## config.mk

```make
export PLATFORM = ihp-sg13g2
export DESIGN_NAME = unit_protect_seq_flat
export DESIGN_NICKNAME = d
export VERILOG_FILES = /design/src/rtl/unit_protect_seq_pkg.sv /design/src/rtl/unit_protect_seq_if.sv /design/src/rtl/unit_protect_seq_us_tick_timer.sv /design/src/rtl/unit_protect_seq.sv /design/src/flat_wrapper.sv
export SDC_FILE = /design/constraint.sdc
export NUM_CORES = 1
export LEC_CHECK = 0
export BUFFER_PORTS_ARGS = -buffer_cell sg13g2_buf_2
export CORE_ASPECT_RATIO = 0.5
export CORE_MARGIN = 20
export CORE_UTILIZATION = 39
export CTS_BUF_LIST = sg13g2_buf_16
export CTS_CLUSTER_DIAMETER = 120
export CTS_CLUSTER_SIZE = 8
export DETAILED_ROUTE_END_ITERATION = 6
export PLACE_DENSITY = 0.57
export RECOVER_POWER = 50
export SYNTH_ARGS = -nofsm -noshare
export SYNTH_HDL_FRONTEND = slang
export SYNTH_SLANG_ARGS = --single-unit
```

## constraint.sdc

```tcl
create_clock -name clk -period 1.4 [get_ports clk]
set_input_delay 0.14 -clock clk [delete_from_list [all_inputs] [get_ports clk]]
set_output_delay 0.14 -clock clk [all_outputs]
set_load 0.02 [all_outputs]
```

## src/rtl/unit_protect_seq_pkg.sv

```systemverilog
// Shared definitions for the power-unit protection sequencer.
// The state encoding is also used by the telemetry path, so the numeric codes are fixed.
package unit_protect_seq_pkg;

  localparam int SEQ_STATE_W = 3;

  localparam int BLOCK_DLY_US_DEF = 10;
  localparam int BYP_TMO_US_DEF   = 5000;
  localparam int RST_HOLD_US_DEF  = 100;
  localparam int CNT_W_DEF        = 14;

  // Index of each us_tick_timer instance inside the top-level timer bank.
  localparam int TMR_STATE = 0;
  localparam int TMR_HOLD  = 1;
  localparam int TMR_NUM   = 2;

  typedef enum logic [SEQ_STATE_W-1:0] {
    ST_IDLE     = 3'd0,
    ST_RUN      = 3'd1,
    ST_BLOCK    = 3'd2,
    ST_BYP_WAIT = 3'd3,
    ST_BYPASSED = 3'd4,
    ST_BYP_FAIL = 3'd5
  } seq_state_e;

  // The relay stays closed in every state from the close command onwards.
  function automatic logic byp_closed_state(input seq_state_e s);
    return (s == ST_BYP_WAIT) || (s == ST_BYPASSED) || (s == ST_BYP_FAIL);
  endfunction

endpackage

```

## src/rtl/unit_protect_seq_if.sv

```systemverilog
// Command/feedback and actuator bundle between the sequencer and its surroundings.
interface unit_protect_seq_if;
  import unit_protect_seq_pkg::*;

  logic                   time_1us;
  logic                   start_stop;
  logic                   err_all;
  logic                   byp_req;
  logic                   reset_unit;
  logic                   byp_ok;
  logic                   pwm_en;
  logic                   byp_con;
  logic                   byp_fail;
  logic                   fault_latched;
  logic [SEQ_STATE_W-1:0] seq_state;

  modport slave (
    input  time_1us, start_stop, err_all, byp_req, reset_unit, byp_ok,
    output pwm_en, byp_con, byp_fail, fault_latched, seq_state
  );

  modport master (
    output time_1us, start_stop, err_all, byp_req, reset_unit, byp_ok,
    input  pwm_en, byp_con, byp_fail, fault_latched, seq_state
  );
endinterface

```

## src/rtl/unit_protect_seq_us_tick_timer.sv

```systemverilog
// Saturating microsecond-strobe counter with synchronous clear and a threshold flag.
module us_tick_timer #(
  parameter int CNT_W = 14
) (
  input  logic             clk,
  input  logic             rst_n,
  input  logic             clr_i,
  input  logic             tick_i,
  input  logic [CNT_W-1:0] limit_i,
  output logic             done_o
);

  logic [CNT_W-1:0] cnt_q;
  logic [CNT_W-1:0] cnt_d;

  always_comb begin
    cnt_d = cnt_q;
    if (clr_i) begin
      cnt_d = '0;
    end else if (tick_i && (cnt_q != {CNT_W{1'b1}})) begin
      cnt_d = cnt_q + 1'b1;
    end
  end

  always_ff @(posedge clk or negedge rst_n) begin
    if (!rst_n) begin
      cnt_q <= '0;
    end else begin
      cnt_q <= cnt_d;
    end
  end

  assign done_o = (cnt_q >= limit_i);

endmodule

```

## src/rtl/unit_protect_seq.sv

```systemverilog
// Protection sequencer: gates IGBT drive, then blocks, closes the bypass relay,
// waits for confirmation and supervises the return from bypass.
module unit_protect_seq
  import unit_protect_seq_pkg::*;
#(
  parameter int BLOCK_DLY_US = BLOCK_DLY_US_DEF,
  parameter int BYP_TMO_US   = BYP_TMO_US_DEF,
  parameter int RST_HOLD_US  = RST_HOLD_US_DEF,
  parameter int CNT_W        = CNT_W_DEF
) (
  input  logic                    clk,
  input  logic                    rst_n,
  unit_protect_seq_if.slave       seq_if
);

  localparam logic [CNT_W-1:0] BLOCK_LIM = CNT_W'(BLOCK_DLY_US);
  localparam logic [CNT_W-1:0] TMO_LIM   = CNT_W'(BYP_TMO_US);
  localparam logic [CNT_W-1:0] HOLD_LIM  = CNT_W'(RST_HOLD_US);

  seq_state_e state_q, state_d;
  logic       pwm_en_q, pwm_en_d;
  logic       byp_con_q, byp_con_d;
  logic       byp_fail_q, byp_fail_d;
  logic       fault_q, fault_d;

  logic             tmr_clr   [TMR_NUM];
  logic [CNT_W-1:0] tmr_limit [TMR_NUM];
  logic             tmr_done  [TMR_NUM];

  // State timer restarts on every transition; hold timer restarts whenever reset_unit drops.
  assign tmr_clr[TMR_STATE]   = (state_d != state_q);
  assign tmr_limit[TMR_STATE] = (state_q == ST_BLOCK) ? BLOCK_LIM : TMO_LIM;
  assign tmr_clr[TMR_HOLD]    = !seq_if.reset_unit;
  assign tmr_limit[TMR_HOLD]  = HOLD_LIM;

  generate
    for (genvar gi = 0; gi < TMR_NUM; gi++) begin : g_tmr
      us_tick_timer #(
        .CNT_W (CNT_W)
      ) u_tmr (
        .clk     (clk),
        .rst_n   (rst_n),
        .clr_i   (tmr_clr[gi]),
        .tick_i  (seq_if.time_1us),
        .limit_i (tmr_limit[gi]),
        .done_o  (tmr_done[gi])
      );
    end
  endgenerate

  always_comb begin
    state_d = state_q;
    fault_d = fault_q;
    case (state_q)
      ST_IDLE, ST_RUN: begin
        // A simultaneous err_all and byp_req counts as a fault.
        if (seq_if.err_all) begin
          state_d = ST_BLOCK;
          fault_d = 1'b1;
        end else if (seq_if.byp_req) begin
          state_d = ST_BLOCK;
          fault_d = 1'b0;
        end else if ((state_q == ST_IDLE) && seq_if.start_stop) begin
          state_d = ST_RUN;
        end else if ((state_q == ST_RUN) && !seq_if.start_stop) begin
          state_d = ST_IDLE;
        end
      end
      ST_BLOCK: begin
        if (tmr_done[TMR_STATE]) begin
          state_d = ST_BYP_WAIT;
        end
      end
      ST_BYP_WAIT: begin
        if (seq_if.byp_ok) begin
          state_d = ST_BYPASSED;
        end else if (tmr_done[TMR_STATE]) begin
          state_d = ST_BYP_FAIL;
        end
      end
      ST_BYPASSED: begin
        if (tmr_done[TMR_HOLD] && !seq_if.err_all && !seq_if.byp_req) begin
          state_d = ST_IDLE;
          fault_d = 1'b0;
        end
      end
      ST_BYP_FAIL: begin
        state_d = ST_BYP_FAIL;
      end
      default: begin
        state_d = ST_BLOCK;
      end
    endcase

    // Outputs are decoded from the next state so they change on the same edge as seq_state.
    pwm_en_d   = (state_d == ST_RUN);
    byp_con_d  = byp_closed_state(state_d);
    byp_fail_d = (state_d == ST_BYP_FAIL);
  end

  always_ff @(posedge clk or negedge rst_n) begin
    if (!rst_n) begin
      state_q    <= ST_IDLE;
      pwm_en_q   <= 1'b0;
      byp_con_q  <= 1'b0;
      byp_fail_q <= 1'b0;
      fault_q    <= 1'b0;
    end else begin
      state_q    <= state_d;
      pwm_en_q   <= pwm_en_d;
      byp_con_q  <= byp_con_d;
      byp_fail_q <= byp_fail_d;
      fault_q    <= fault_d;
    end
  end

  assign seq_if.pwm_en        = pwm_en_q;
  assign seq_if.byp_con       = byp_con_q;
  assign seq_if.byp_fail      = byp_fail_q;
  assign seq_if.fault_latched = fault_q;
  assign seq_if.seq_state     = state_q;

endmodule

```

## src/flat_wrapper.sv

```systemverilog
// flat-port wrapper written by rule: the top's interface ports become plain ports
module unit_protect_seq_flat import unit_protect_seq_pkg::*;
#(
  parameter int BLOCK_DLY_US = BLOCK_DLY_US_DEF,
  parameter int BYP_TMO_US   = BYP_TMO_US_DEF,
  parameter int RST_HOLD_US  = RST_HOLD_US_DEF,
  parameter int CNT_W        = CNT_W_DEF
)
  (clk, rst_n, seq_if_time_1us, seq_if_start_stop, seq_if_err_all, seq_if_byp_req, seq_if_reset_unit, seq_if_byp_ok, seq_if_pwm_en, seq_if_byp_con, seq_if_byp_fail, seq_if_fault_latched, seq_if_seq_state);
  unit_protect_seq_if seq_if_i ();
  input  logic clk;
  input  logic rst_n;
  input wire logic [$bits(seq_if_i.time_1us)-1:0] seq_if_time_1us;
  input wire logic [$bits(seq_if_i.start_stop)-1:0] seq_if_start_stop;
  input wire logic [$bits(seq_if_i.err_all)-1:0] seq_if_err_all;
  input wire logic [$bits(seq_if_i.byp_req)-1:0] seq_if_byp_req;
  input wire logic [$bits(seq_if_i.reset_unit)-1:0] seq_if_reset_unit;
  input wire logic [$bits(seq_if_i.byp_ok)-1:0] seq_if_byp_ok;
  output wire logic [$bits(seq_if_i.pwm_en)-1:0] seq_if_pwm_en;
  output wire logic [$bits(seq_if_i.byp_con)-1:0] seq_if_byp_con;
  output wire logic [$bits(seq_if_i.byp_fail)-1:0] seq_if_byp_fail;
  output wire logic [$bits(seq_if_i.fault_latched)-1:0] seq_if_fault_latched;
  output wire logic [$bits(seq_if_i.seq_state)-1:0] seq_if_seq_state;
  assign seq_if_i.time_1us = seq_if_time_1us;
  assign seq_if_i.start_stop = seq_if_start_stop;
  assign seq_if_i.err_all = seq_if_err_all;
  assign seq_if_i.byp_req = seq_if_byp_req;
  assign seq_if_i.reset_unit = seq_if_reset_unit;
  assign seq_if_i.byp_ok = seq_if_byp_ok;
  assign seq_if_pwm_en = seq_if_i.pwm_en;
  assign seq_if_byp_con = seq_if_i.byp_con;
  assign seq_if_byp_fail = seq_if_i.byp_fail;
  assign seq_if_fault_latched = seq_if_i.fault_latched;
  assign seq_if_seq_state = seq_if_i.seq_state;
  unit_protect_seq #(.BLOCK_DLY_US(BLOCK_DLY_US), .BYP_TMO_US(BYP_TMO_US), .RST_HOLD_US(RST_HOLD_US), .CNT_W(CNT_W)) u_core (.clk(clk), .rst_n(rst_n), .seq_if(seq_if_i));
endmodule
```

# Yosys cells after proc, flatten, opt, wreduce, memory -nomap -nowiden

Index checks and enable logic that the tools add are counted.

Flip-flop bits (word level): 35
Bits of input ports: 8
Output and inout bits: 7
Logic and storage cells: 60

Add/sub/neg operators: 2
Magnitude comparators: 2
Equality and inequality tests: 15
Multiplexer cells: 18
Reductions and logical operators: 16

Operators with widths:

| operator                                                            | count |
|---|---|
| 2-to-1 mux 14 bit                                                   | 4 |
| adder 14 x 1 -> 14 bit (second input constant)                      | 2 |
| != test 14 bit (second input constant)                              | 2 |
| 2-to-1 mux 3 bit                                                    | 8 |
| case mux 3 bit (5 select lines)                                     | 1 |
| greater-or-equal comparator 14 bit                                  | 1 |
| greater-or-equal comparator 14 x 7 -> 1 bit (second input constant) | 1 |
| 2-to-1 mux 13 bit                                                   | 1 |
| == test 3 bit (second input constant)                               | 4 |
| == test 3 x 2 -> 1 bit (second input constant)                      | 3 |
| == test 3 x 1 -> 1 bit (second input constant)                      | 2 |
| logical AND 1 bit                                                   | 6 |
| != test 2 x 1 -> 1 bit (second input constant)                      | 2 |
| nonzero test 2 bit                                                  | 2 |
| zero test 1 bit                                                     | 3 |
| zero test 3 bit                                                     | 1 |
| 2-to-1 mux 1 bit                                                    | 3 |
| != test 3 bit                                                       | 1 |
| != test 3 bit (second input constant)                               | 1 |
| AND reduction 3 bit                                                 | 1 |
| logical OR 1 bit                                                    | 2 |
| case mux 1 bit (2 select lines)                                     | 1 |
| OR reduction 2 bit                                                  | 1 |

# Logic depth before layout (Yosys ltp)

Gate-level depths: netlist (run 1).

Depth after elaboration: 10
Gate-level depth with buffers: 7
Depth with buffers taken out: 5

# Hierarchy

Synthesis (run 1) repeated with hierarchy kept, for this count alone.

Cells, all modules: 276
Area, all modules: 4027.8 um2

Modules (own cells, without submodules):

| module           | instances | cells an instance | area each (um2) | sequential area each (um2) |
|---|---|---|---|---|
| us_tick_timer    | 2         | 113               | 1651.0          | 685.8 |
| unit_protect_seq | 1         | 50                | 725.7           | 342.9 |

# Worst setup path before layout (run 1)

Ideal clock, no wire load.

Path kind: register to register
Start: register u_core.state_q[2] (netlist: u_core.seq_if.seq_state[2])
End: register u_core.g_tmr[0].u_tmr.cnt_q[13]
Library setup time: 0.121 ns
Arrival time: 1.228 ns
Required time: 1.279 ns
Path slack: 0.052 ns
Stages on the path, launching flop included: 8
Path buffers: 2
Clock period less this slack: 1.348 ns
Cell sequence: dfrbpq_1 > buf_2 > nor2b_1 > a221oi_1 > nand4_1 > o21ai_1 > buf_2 > and4_1

Cells in the longest elaborated chain, start to end: 9
Elaborated cells on any way between the ends: 23
Those cells by class: 1 x order compare; 6 x eq/ne; 11 x mux; 5 x reduce/logical

Ends and longest elaborated chain:

| what                                                                       | RTL line                             | source |
|---|---|---|
| start, declared                                                            | unit_protect_seq.sv:20               | `seq_state_e state_q, state_d;` |
| start signal, assigned                                                     | unit_protect_seq.sv:109              | `state_q <= state_d;` |
| branches (longest 7 deep; another with greater-or-equal comparator 14 bit) | -                                    |  |
| != test 3 bit *                                                            | unit_protect_seq.sv:31               | `assign tmr_clr[TMR_STATE] = (state_d != state_q);` |
| 2-to-1 mux 14 bit or nonzero test 2 bit (tied branches)                    | -                                    |  |
| end signal, assigned                                                       | unit_protect_seq_us_tick_timer.sv:29 | `cnt_q <= cnt_d;` |
| end, declared                                                              | unit_protect_seq_us_tick_timer.sv:13 | `logic [CNT_W-1:0] cnt_q;` |

Every way passes the cells marked *.
A chain may end at the register's enable or synchronous reset.

# Worst setup path in the final report (run 1)

Start: register u_core.g_tmr[0].u_tmr.cnt_q[4]
End: register u_core.g_tmr[0].u_tmr.cnt_q[6]

Cells in the longest elaborated chain, start to end: 6
Elaborated cells on any way between the ends: 12
Those cells by class: 1 x add/sub; 1 x order compare; 2 x eq/ne; 6 x mux; 2 x reduce/logical

Ends and longest elaborated chain:

| what                                                    | RTL line                             | source |
|---|---|---|
| greater-or-equal comparator 14 bit                      | unit_protect_seq_us_tick_timer.sv:33 | `assign done_o = (cnt_q >= limit_i);` |
| 2-to-1 mux 3 bit                                        | unit_protect_seq.sv:77               | `end else if (tmr_done[TMR_STATE]) begin` |
| 2-to-1 mux 3 bit                                        | unit_protect_seq.sv:75               | `if (seq_if.byp_ok) begin` |
| case mux 3 bit (5 select lines)                         | unit_protect_seq.sv:54               | `case (state_q)` |
| != test 3 bit                                           | unit_protect_seq.sv:31               |  |
| 2-to-1 mux 14 bit or nonzero test 2 bit (tied branches) | -                                    |  |

Parallel ways exist; a longest one is shown, timed or not. The select of a mux whose other input is x is not followed.

==> flow_metrics.env, run 1 <==
export IMPL_synthMostInstantiatedCell="dfrbpq_1"
export IMPL_finalCritPeriodShare_pct=101
export IMPL_hold_class="input pin to register"
export IMPL_place_hpwl_um=5120
export IMPL_setup_viol=3
export IMPL_count_of_boundary_i_o_pins=15
export IMPL_tritoncts="done"
export IMPL_cts_buffer_count=9
export IMPL_wirelength_metal2_um=3640
export IMPL_final_area_um2=4520
export IMPL_floorplan_rows=17
export IMPL_tightest_slew_ps=273
export IMPL_synth_seq_area_share_pct=47.0
export IMPL_initial_antenna_violation_count=0
export IMPL_total_power_mw=3.36
export IMPL_clock_tree_buffer_depth=2
export IMPL_synthesized_netlist_net_count=236
export IMPL_detailedRoute_firstIterationViolations=84
export IMPL_place_area_um2=4030
export IMPL_total_switching_power_uw=695
export IMPL_power_share_sequential_pct=46.6
export IMPL_synth_top_cells_by_count="35 x dfrbpq_1, 17 x nor2_1, 15 x a21oi_1, 15 x and2_1"
export IMPL_detail_route_vias_per_cell=6.17
export IMPL_floorplan_die_area_um2=19200
export IMPL_number_of_antenna_cells_inserted=0
export IMPL_synth_area_leader_cell="dfrbpq_1"
export IMPL_final_min_clock_period_ps=1420
export IMPL_yosysTopAreaCellShare_pct=47.0
export IMPL_overflow=0
export IMPL_first_global_vias=1911
export IMPL_sum_of_routed_wire_length_over_all_layers_um=6740
export IMPL_n_fill_cell=510
export IMPL_cellPowerDensity_nw_per_um2=744
export IMPL_track_usage_pct=5.07
export IMPL_core_um2=8760
export IMPL_drt_drc_violations_left=0
export IMPL_firstDrtPassIters=4
export IMPL_synth_warning_count=1
export IMPL_final_max_slew_violation_count=0
export IMPL_htreeDepth=3
export IMPL_final_hold_viol_count=0
export IMPL_worst_ep_required_time_ps=1440
export IMPL_violated_checks="setup timing"
export IMPL_clkPwrFrac_pct=38.4
export IMPL_worst_skew_pair_latency_ps=160
export IMPL_die_height_um=108
export IMPL_dr_total_vias=1802
export IMPL_post_route_cells_drive_above_1_share_pct=10.6
export IMPL_netlist_area_um2=3650
export IMPL_synthesis_area_per_instance_um2=16.0
export IMPL_netlist_top_cells_area="dfrbpq_1 47%, and4_1 5.6%, a21oi_1 3.7%"
export IMPL_pwr_share_comb_pct=15.0
export IMPL_floorplan_die_width_um=177
export IMPL_gp_congestion=0.453
export IMPL_ant_nets=0
export IMPL_finish_net_count=297
export IMPL_rsz0062_at_grt="true"
export IMPL_detailroute_wirelength_metal4_um=91
export IMPL_post_route_worst_setup_slack_ps=-16.8
export IMPL_max_slew_margin_rel_pct=89.1
export IMPL_syn_instance_count=228
export IMPL_reg2reg_slack_ps=-20
export IMPL_n_tap_cell=0
export IMPL_drv_fanout=0
export IMPL_initial_utilization_pct=41.7
export IMPL_maximum_number_of_pins_on_one_net_before_global_route_repair=9
export IMPL_port_buffers=14
export IMPL_clkSlewWorstSetupHoldPaths_ps=20
export IMPL_worstSetupStartpointType="register"
export IMPL_synth_distinct_cells=28
export IMPL_critical_path_endpoint_type="register"
export IMPL_maxClockFrequency_mhz=706
export IMPL_timing_worst_setup_path_type="register to register"
export IMPL_worst_ir_drop_vdd_uv=5140
export IMPL_cts_sinks=35
export IMPL_critPathArrivalTime_ps=1460
export IMPL_netSwitchingFraction_pct=20.7
export IMPL_status="complete, but fails checks"
export IMPL_internal_power_mw=2.67
export IMPL_synth_ff_type="dfrbpq_1"
export IMPL_area_growth_pct=23.8
export IMPL_fin_skew_ps=3.77
export IMPL_synth_ff_latch_count=35
export IMPL_grt_pass1_wl_um=11400
export IMPL_max_cap_violations=0
export IMPL_avgRoutedWirePerCell_um=23.1
export IMPL_dr_wl_metal3_um=3010
export IMPL_root_buffer="buf_16"
export IMPL_power_leakage_nw=288
export IMPL_critPathMaxFanout=8
## placed cells by master (no fill, tap or decap), types with 2 or more instances in the layout
cell type  count
a21o_1         4
a21oi_1       14
a221oi_1       4
a22oi_1        2
and2_1        15
and3_1         4
and4_1        14
buf_1         39
buf_16         9
buf_2         14
buf_4          2
dfrbpq_1      33
dfrbpq_2       2
inv_1         19
mux2_1         3
nand2_1       13
nand2b_1       2
nand3_1       12
nand3b_1       3
nand4_1       10
nor2_1        17
nor2b_1        6
nor3_1         8
nor4_1         5
nor4_2         2
o21ai_1       14
or2_1          4
or4_1          2
xnor2_1        8
xor2_1         5
## final timing paths
kind                                                       startpoint  depth (start not counted)                                         end
min in group asynchronous                                       rst_n                          1  u_core.g_tmr[1].u_tmr.cnt_q[4]$_DFFE_PN0P_
min reg2reg                u_core.g_tmr[1].u_tmr.cnt_q[5]$_DFFE_PN0P_                          1  u_core.g_tmr[1].u_tmr.cnt_q[5]$_DFFE_PN0P_
min                                                 seq_if_reset_unit                          2  u_core.g_tmr[1].u_tmr.cnt_q[2]$_DFFE_PN0P_
max reg2reg                u_core.g_tmr[0].u_tmr.cnt_q[4]$_DFFE_PN0P_                          6  u_core.g_tmr[0].u_tmr.cnt_q[6]$_DFFE_PN0P_
max in group asynchronous                                       rst_n                          3  u_core.g_tmr[0].u_tmr.cnt_q[9]$_DFFE_PN0P_
max                        u_core.g_tmr[0].u_tmr.cnt_q[4]$_DFFE_PN0P_                          6  u_core.g_tmr[0].u_tmr.cnt_q[6]$_DFFE_PN0P_
## sequential cells by signal, indices dropped and copies added (netlist names)
signal                       count
u_core.seq_if.byp_con            1
u_core.seq_if.seq_state          3
u_core.seq_if.pwm_en             1
u_core.g_tmr.u_tmr.cnt_q        28
u_core.seq_if.byp_fail           1
u_core.seq_if.fault_latched      1
## cells by family after synthesis
kind of cell / count (synthesis) / share of synthesized area (%)
simple gates: 118 / 32.2
flops: 35 / 47.0
buf+inv: 20 / 3.43
mux: 3 / 1.49
compound gates: 39 / 10.8
xor+xnor: 13 / 5.17
## worst max-delay path, stage by stage (launching register included)
cell and delay (ps):
dfrbpq_2 180, or4_1 200, a221oi_1 190, nand4_1 180, o21ai_1 210, buf_2 170, and4_1 160
## area by class of cell
type | instances | area (µm²) | share of cell area, %
Sequential cell | 35 | 1720 | 38.0
Clock buffer | 9 | 408 | 9.03
Multi-Input combinational cell | 173 | 1830 | 40.4
Timing Repair Buffer | 56 | 463 | 10.2
Clock inverter | 5 | 27.2 | 0.602
Inverter | 14 | 76.2 | 1.69
## routing by layer
metal,vias to the layer above,global-route usage (%),share of wire (%)
Metal2,806,12.5,54
Metal1,977,-,-
Metal4,0,0.0234,1.3
Metal3,19,8.25,45
Metal5,-,0,0
## repair_timing
item	CTS	global route
endpoints found under the setup margin	3	14
resized for setup	0	5
setup buffers	1	4
hold buffers	0	0
pin swaps	0	6
endpoints found under the hold margin	0	0
## stage by stage
| step | setup WS, ps | instances | TNS, ps | utilization [%] | hold WS [ps] |
|---|---|---|---|---|---|
| after floorplan | 51.8 | 228 | 0 | - | 227 |
| after CTS | 17.3 | 288 | 0 | 51.1 | 165 |
| after global routing | -96.6 | 292 | -945 | 51.6 | 172 |
| after global placement | 45.5 | 273 | 0 | 46.0 | 289 |
| final | -16.8 | 292 | -22.6 | 51.6 | 171 |
| after detailed placement | 9.28 | 273 | 0 | 46.0 | 297 |
## power by group through the flow
| stage | Combinational (mW) | Sequential (mW) | Clock [mW] |
|---|---|---|---|
| floorplan | 0.269 | 1.61 | 0 |
| global placement | 0.491 | 1.57 | 0 |
| detailed placement | 0.495 | 1.58 | 0 |
| CTS | 0.507 | 1.57 | 1.31 |
| global route | 0.569 | 1.58 | 1.35 |
| finish | 0.504 | 1.57 | 1.29 |
(Power assumes the default switching activity.)
==> inputs of run 2 (changes only) <==
Settings changed: CORE_ASPECT_RATIO 0.5 to not set.
==> run 2 against run 1 <==
Net effect:
- the run now ends clean
- largest cell class unchanged
- worst setup slack gained 72 ps
- clock skew shrank 1.1 ps
- largest power group unchanged
- register-to-register slack gained 70 ps
- power grew 0.63%
- clock power is essentially flat
- clock-buffer cell count is the same
- critical path depth grew 1
- worst hold slack gained 9.0 ps
- maximum frequency grew 5.3%
==> flow_metrics.env, run 2 (same netlist as run 1, synthesis figures left out) <==
export IMPL_hold_class="input pin to register"
export IMPL_post_route_cells_drive_above_1_share_pct=10.7
export IMPL_final_min_clock_period_ps=1350
export IMPL_detail_route_vias_per_cell=6.34
export IMPL_clkSlewWorstSetupHoldPaths_ps=20
export IMPL_dr_wl_metal3_um=3080
export IMPL_largest_register_ff_count=28
export IMPL_drt_drc_violations_left=0
export IMPL_htreeDepth=3
export IMPL_setup_viol=0
export IMPL_core_um2=8750
export IMPL_critPathArrivalTime_ps=1380
export IMPL_finalCritPeriodShare_pct=96.1
export IMPL_maximum_number_of_pins_on_one_net_before_global_route_repair=9
export IMPL_avgRoutedWirePerCell_um=22.0
export IMPL_power_leakage_nw=290
export IMPL_floorplan_rows=24
export IMPL_drv_fanout=0
export IMPL_overflow=0
export IMPL_track_usage_pct=5.05
export IMPL_top_routing_layer_in_use="Metal4"
export IMPL_detailroute_wirelength_metal4_um=99
export IMPL_die_height_um=137
export IMPL_final_max_slew_violation_count=0
export IMPL_finalCoreUtilization_pct=51.4
export IMPL_detailedRoute_firstIterationViolations=69
export IMPL_tritoncts="done"
export IMPL_floorplan_die_area_um2=18700
export IMPL_ant_nets=0
export IMPL_port_buffers=14
export IMPL_crit_buf_inv=2
export IMPL_layout_common_cells="35 x buf_1, 35 x dfrbpq_1, 19 x inv_1"
export IMPL_worst_hold_slack_ps=180
export IMPL_area_growth_pct=23.3
export IMPL_wirelength_metal2_um=3200
export IMPL_timing_critical_path_cells="or4_1 -> a221oi_1 -> nand4_1 -> o21ai_1 -> buf_2 -> buf_4 -> and4_1"
export IMPL_critical_path_slowest_cell="or4_1"
export IMPL_finish_net_count=295
export IMPL_dp_cells=273
export IMPL_tightest_slew_ps=318
export IMPL_worstSetupStartpointType="register"
export IMPL_cts_buffer_count=9
export IMPL_fin_skew_ps=2.66
export IMPL_count_of_boundary_i_o_pins=15
export IMPL_critPathMaxFanout=8
export IMPL_initial_antenna_violation_count=0
export IMPL_critical_path_endpoint_type="register"
export IMPL_initial_utilization_pct=41.7
export IMPL_cts_sinks=35
export IMPL_max_cap_violations=0
export IMPL_cellPowerDensity_nw_per_um2=752
export IMPL_gp_congestion=0.463
export IMPL_grt_pass1_wl_um=10400
export IMPL_finish_cell_count_without_fillers=290
export IMPL_n_tap_cell=0
export IMPL_setup_total_negative_slack_ps=0
export IMPL_status="finished clean"
export IMPL_registers_top_by_ff_count="u_core.g_tmr.u_tmr.cnt_q"
export IMPL_worst_ir_drop_vdd_uv=6910
export IMPL_sum_of_routed_wire_length_over_all_layers_um=6380
export IMPL_largest_delay_contributor_family_on_the_critical_path="simple AND/OR/NAND/NOR gates"
export IMPL_first_global_vias=1828
export IMPL_worst_skew_pair_latency_ps=160
export IMPL_max_slew_margin_rel_pct=87.3
export IMPL_root_buffer="buf_16"
export IMPL_number_of_antenna_cells_inserted=0
export IMPL_dr_total_vias=1840
export IMPL_floorplan_die_width_um=137
export IMPL_worst_ep_required_time_ps=1440
export IMPL_final_hold_viol_count=0
export IMPL_maxClockFrequency_mhz=743
export IMPL_firstDrtPassIters=4
export IMPL_clock_tree_buffer_depth=2
export IMPL_place_hpwl_um=4930
export IMPL_n_fill_cell=507
export IMPL_critPathMaxStageDelay_ps=200
export IMPL_timing_worst_setup_path_type="register to register"
## run 2: worst register-to-register path: cells and delay by family (launching register included)
family                 cells  stage delay (ps)
AND/OR/NAND/NOR            3              510
flip-flops                 1              170
buffers and inverters      2              230
AO/OA/AOI/OAI              2              310
## run 2: worst paths after layout
kind	start	endpoint	cells after the start	slack (ps)
setup / recovery	u_core.g_tmr[0].u_tmr.cnt_q[5]$_DFFE_PN0P_	u_core.g_tmr[0].u_tmr.cnt_q[9]$_DFFE_PN0P_	7	50
hold / removal	seq_if_reset_unit	u_core.g_tmr[1].u_tmr.cnt_q[2]$_DFFE_PN0P_	2	180
setup reg to reg	u_core.g_tmr[0].u_tmr.cnt_q[5]$_DFFE_PN0P_	u_core.g_tmr[0].u_tmr.cnt_q[9]$_DFFE_PN0P_	7	50
hold reg to reg	u_core.g_tmr[1].u_tmr.cnt_q[5]$_DFFE_PN0P_	u_core.g_tmr[1].u_tmr.cnt_q[5]$_DFFE_PN0P_	1	310
max in group asynchronous	rst_n	u_core.g_tmr[1].u_tmr.cnt_q[11]$_DFFE_PN0P_	2	790
min in group asynchronous	rst_n	u_core.seq_if.fault_latched$_DFFE_PN0P_	1	320
## run 2: power by group
group / switching [mW] / internal [mW]
clock: 0.343 / 0.942
combinational: 0.274 / 0.257
sequential: 0.0621 / 1.51
total: 0.679 / 2.70
## run 2: per-layer routing
layer,vias to the layer above,global-route usage (%)
Metal1,984,-
Metal2,830,12.0
Metal3,26,8.54
Metal4,0,0
Metal5,-,0
## run 2: through the flow
step	setup slack [ps]	cell area, µm²	power, mW
floorplan	51.8	3650	1.88
global placement	66.3	4020	2.08
detailed placement	-1.54	4020	2.08
CTS	13.4	4460	3.38
global route	-27.3	4500	3.50
finish	54.9	4500	3.38
## run 2: final cells by class
cell class | count | area [µm²] | area share, %
multi-input combinational | 173 | 1830 | 40.6
sequential | 35 | 1710 | 38.1
timing repair buffer | 54 | 446 | 9.92
clock buffer | 9 | 408 | 9.07
inverter | 14 | 76.2 | 1.69
clock inverter | 5 | 27.2 | 0.605
## run 2: timing repair
action / CTS / global route
pin swaps: 1 / 2
resized for setup: 1 / 5
setup endpoints to repair: 8 / 13
hold buffers: 0 / 0
gates cloned: 0 / 0
setup buffers: 0 / 3
==> inputs of run 3 (changes only) <==
Settings changed: BUFFER_PORTS_ARGS -buffer_cell sg13g2_buf_2 to -buffer_cell sg13g2_buf_4, PLACE_DENSITY 0.57 to 0.59.
Clock period 1.4 ns to 1.09 ns, I/O delays scaled along.
==> run 3 against run 2 <==
Net effect:
- the run now ends with setup timing unresolved
- die area unchanged
- utilization is 7.7 points higher
- clock-buffer cell count did not move
- critical path type unchanged
- critical endpoint is now u_core.g_tmr[0].u_tmr.cnt_q[6]$_DFFE_PN0P_
- largest power group unchanged
==> flow_metrics.env, run 3 (same netlist as run 1, synthesis figures left out) <==
export IMPL_status="complete, but fails checks"
export IMPL_violated_checks="setup timing"
export IMPL_cellPowerDensity_nw_per_um2=854
export IMPL_n_fill_cell=485
export IMPL_detail_route_vias_per_cell=5.60
export IMPL_ant_nets=0
export IMPL_maxClockFrequency_mhz=718
export IMPL_reg2regPathDepth=6
export IMPL_finish_net_count=359
export IMPL_multiInputGateArea_um2=1880
export IMPL_worst_ep_required_time_ps=1130
export IMPL_n_tap_cell=0
export IMPL_area_growth_pct=41.8
export IMPL_number_of_antenna_cells_inserted=0
export IMPL_initial_antenna_violation_count=0
export IMPL_count_of_boundary_i_o_pins=15
export IMPL_first_global_vias=2136
export IMPL_power_leakage_nw=255
export IMPL_setup_viol=28
export IMPL_grt_pass1_wl_um=11800
export IMPL_critPathMaxFanout=6
export IMPL_worst_skew_pair_latency_ps=160
export IMPL_setup_total_negative_slack_ps=-4950
export IMPL_gp_congestion=0.461
export IMPL_firstDrtPassIters=4
export IMPL_worst_hold_slack_ps=126
export IMPL_tightest_slew_ps=235
export IMPL_initial_utilization_pct=41.7
export IMPL_max_slew_margin_rel_pct=90.6
export IMPL_rsz0062_at_grt="true"
export IMPL_worst_ir_drop_vdd_uv=12500
export IMPL_finalCritPeriodShare_pct=128
export IMPL_critical_path_endpoint_type="register"
export IMPL_drv_fanout=0
export IMPL_finish_cell_count_without_fillers=354
export IMPL_core_um2=8750
export IMPL_final_area_um2=5180
export IMPL_largest_register_ff_count=28
export IMPL_final_min_clock_period_ps=1390
export IMPL_sum_of_routed_wire_length_over_all_layers_um=7010
export IMPL_clock_tree_buffer_depth=2
export IMPL_maximum_number_of_pins_on_one_net_before_global_route_repair=9
export IMPL_hold_class="input pin to register"
export IMPL_place_area_um2=4620
export IMPL_root_buffer="buf_16"
export IMPL_timing_worst_setup_path_type="register to register"
export IMPL_detailedRoute_firstIterationViolations=83
export IMPL_floorplan_die_width_um=137
export IMPL_layout_common_cells="82 x buf_1, 29 x dfrbpq_1, 19 x inv_1"
export IMPL_cts_buffer_count=9
export IMPL_floorplan_die_area_um2=18700
export IMPL_final_max_slew_violation_count=0
export IMPL_layout_cells_most_common="buf_1"
export IMPL_critPathArrivalTime_ps=1430
export IMPL_fin_skew_ps=4.77
export IMPL_track_usage_pct=5.69
export IMPL_clkSlewWorstSetupHoldPaths_ps=20
export IMPL_overflow=0
export IMPL_min_delay_path_depth=2
export IMPL_worstSetupStartpointType="register"
export IMPL_seq_area_um2=1730
export IMPL_avgRoutedWirePerCell_um=19.8
export IMPL_die_height_um=137
export IMPL_port_buffers=14
export IMPL_htreeDepth=3
export IMPL_cts_sinks=35
export IMPL_place_hpwl_um=5470
export IMPL_post_route_cells_drive_above_1_share_pct=17.5
export IMPL_dr_total_vias=1981
export IMPL_total_power_mw=4.42
export IMPL_max_cap_violations=0
export IMPL_drt_drc_violations_left=0
export IMPL_dp_cells=329
export IMPL_floorplan_rows=24
export IMPL_registers_top_by_ff_count="u_core.g_tmr.u_tmr.cnt_q"
export IMPL_final_hold_viol_count=0
export IMPL_post_route_worst_setup_slack_ps=-303
export IMPL_tritoncts="done"
## run 3: timing repair
action	in CTS	in global routing
gates resized for setup	4	10
setup endpoints to repair	31	33
pin swaps	17	16
hold buffers	0	0
cloned	0	0
setup buffers	9	8
## run 3: final cells by class
class	instances	share of cell area (%)
multi-input cells	173	36.4
flip-flops and latches	35	33.3
repair buffers	118	20.4
clock buffers	9	7.89
inverters	14	1.47
clock inverters	5	0.526
## run 3: worst paths after layout
check                                                      startpoint                                          end  slack (ps)
max                        u_core.g_tmr[0].u_tmr.cnt_q[5]$_DFFE_PN0P_   u_core.g_tmr[0].u_tmr.cnt_q[6]$_DFFE_PN0P_        -300
max in group asynchronous                                       rst_n   u_core.g_tmr[1].u_tmr.cnt_q[1]$_DFFE_PN0P_         390
max reg2reg                u_core.g_tmr[0].u_tmr.cnt_q[5]$_DFFE_PN0P_   u_core.g_tmr[0].u_tmr.cnt_q[6]$_DFFE_PN0P_        -300
min                                                 seq_if_reset_unit   u_core.g_tmr[1].u_tmr.cnt_q[2]$_DFFE_PN0P_         130
min reg2reg                   u_core.seq_if.fault_latched$_DFFE_PN0P_      u_core.seq_if.fault_latched$_DFFE_PN0P_         320
min in group asynchronous                                       rst_n  u_core.g_tmr[0].u_tmr.cnt_q[12]$_DFFE_PN0P_         210
## run 3: routing by layer
layer   vias to the layer above  global-route usage (%)  wire, µm
Metal5                        -                       0        24
Metal4                        2                       0       192
Metal1                     1103                       -         -
Metal2                      853                    13.6      3580
Metal3                       23                    9.60      3220
## run 3: worst max-delay path, stage by stage (launching register included)
cell and delay (ps):
dfrbpq_2 170, or4_1 200, a221oi_1 210, nand4_1 200, o21ai_1 200, buf_2 150, and4_1 150
## run 3: metrics by stage
step,util (%),worst slack (ps)
floorplan,-,-247
finish,59.1,-303
global route,59.1,-424
detailed placement,52.8,-232
CTS,58.5,-205
global placement,52.8,-193
## run 3: power by group
group | internal [mW] | switching (mW) | total, mW
sequential | 1.94 | 0.0595 | 1.99
clock | 1.21 | 0.427 | 1.64
combinational | 0.394 | 0.396 | 0.791
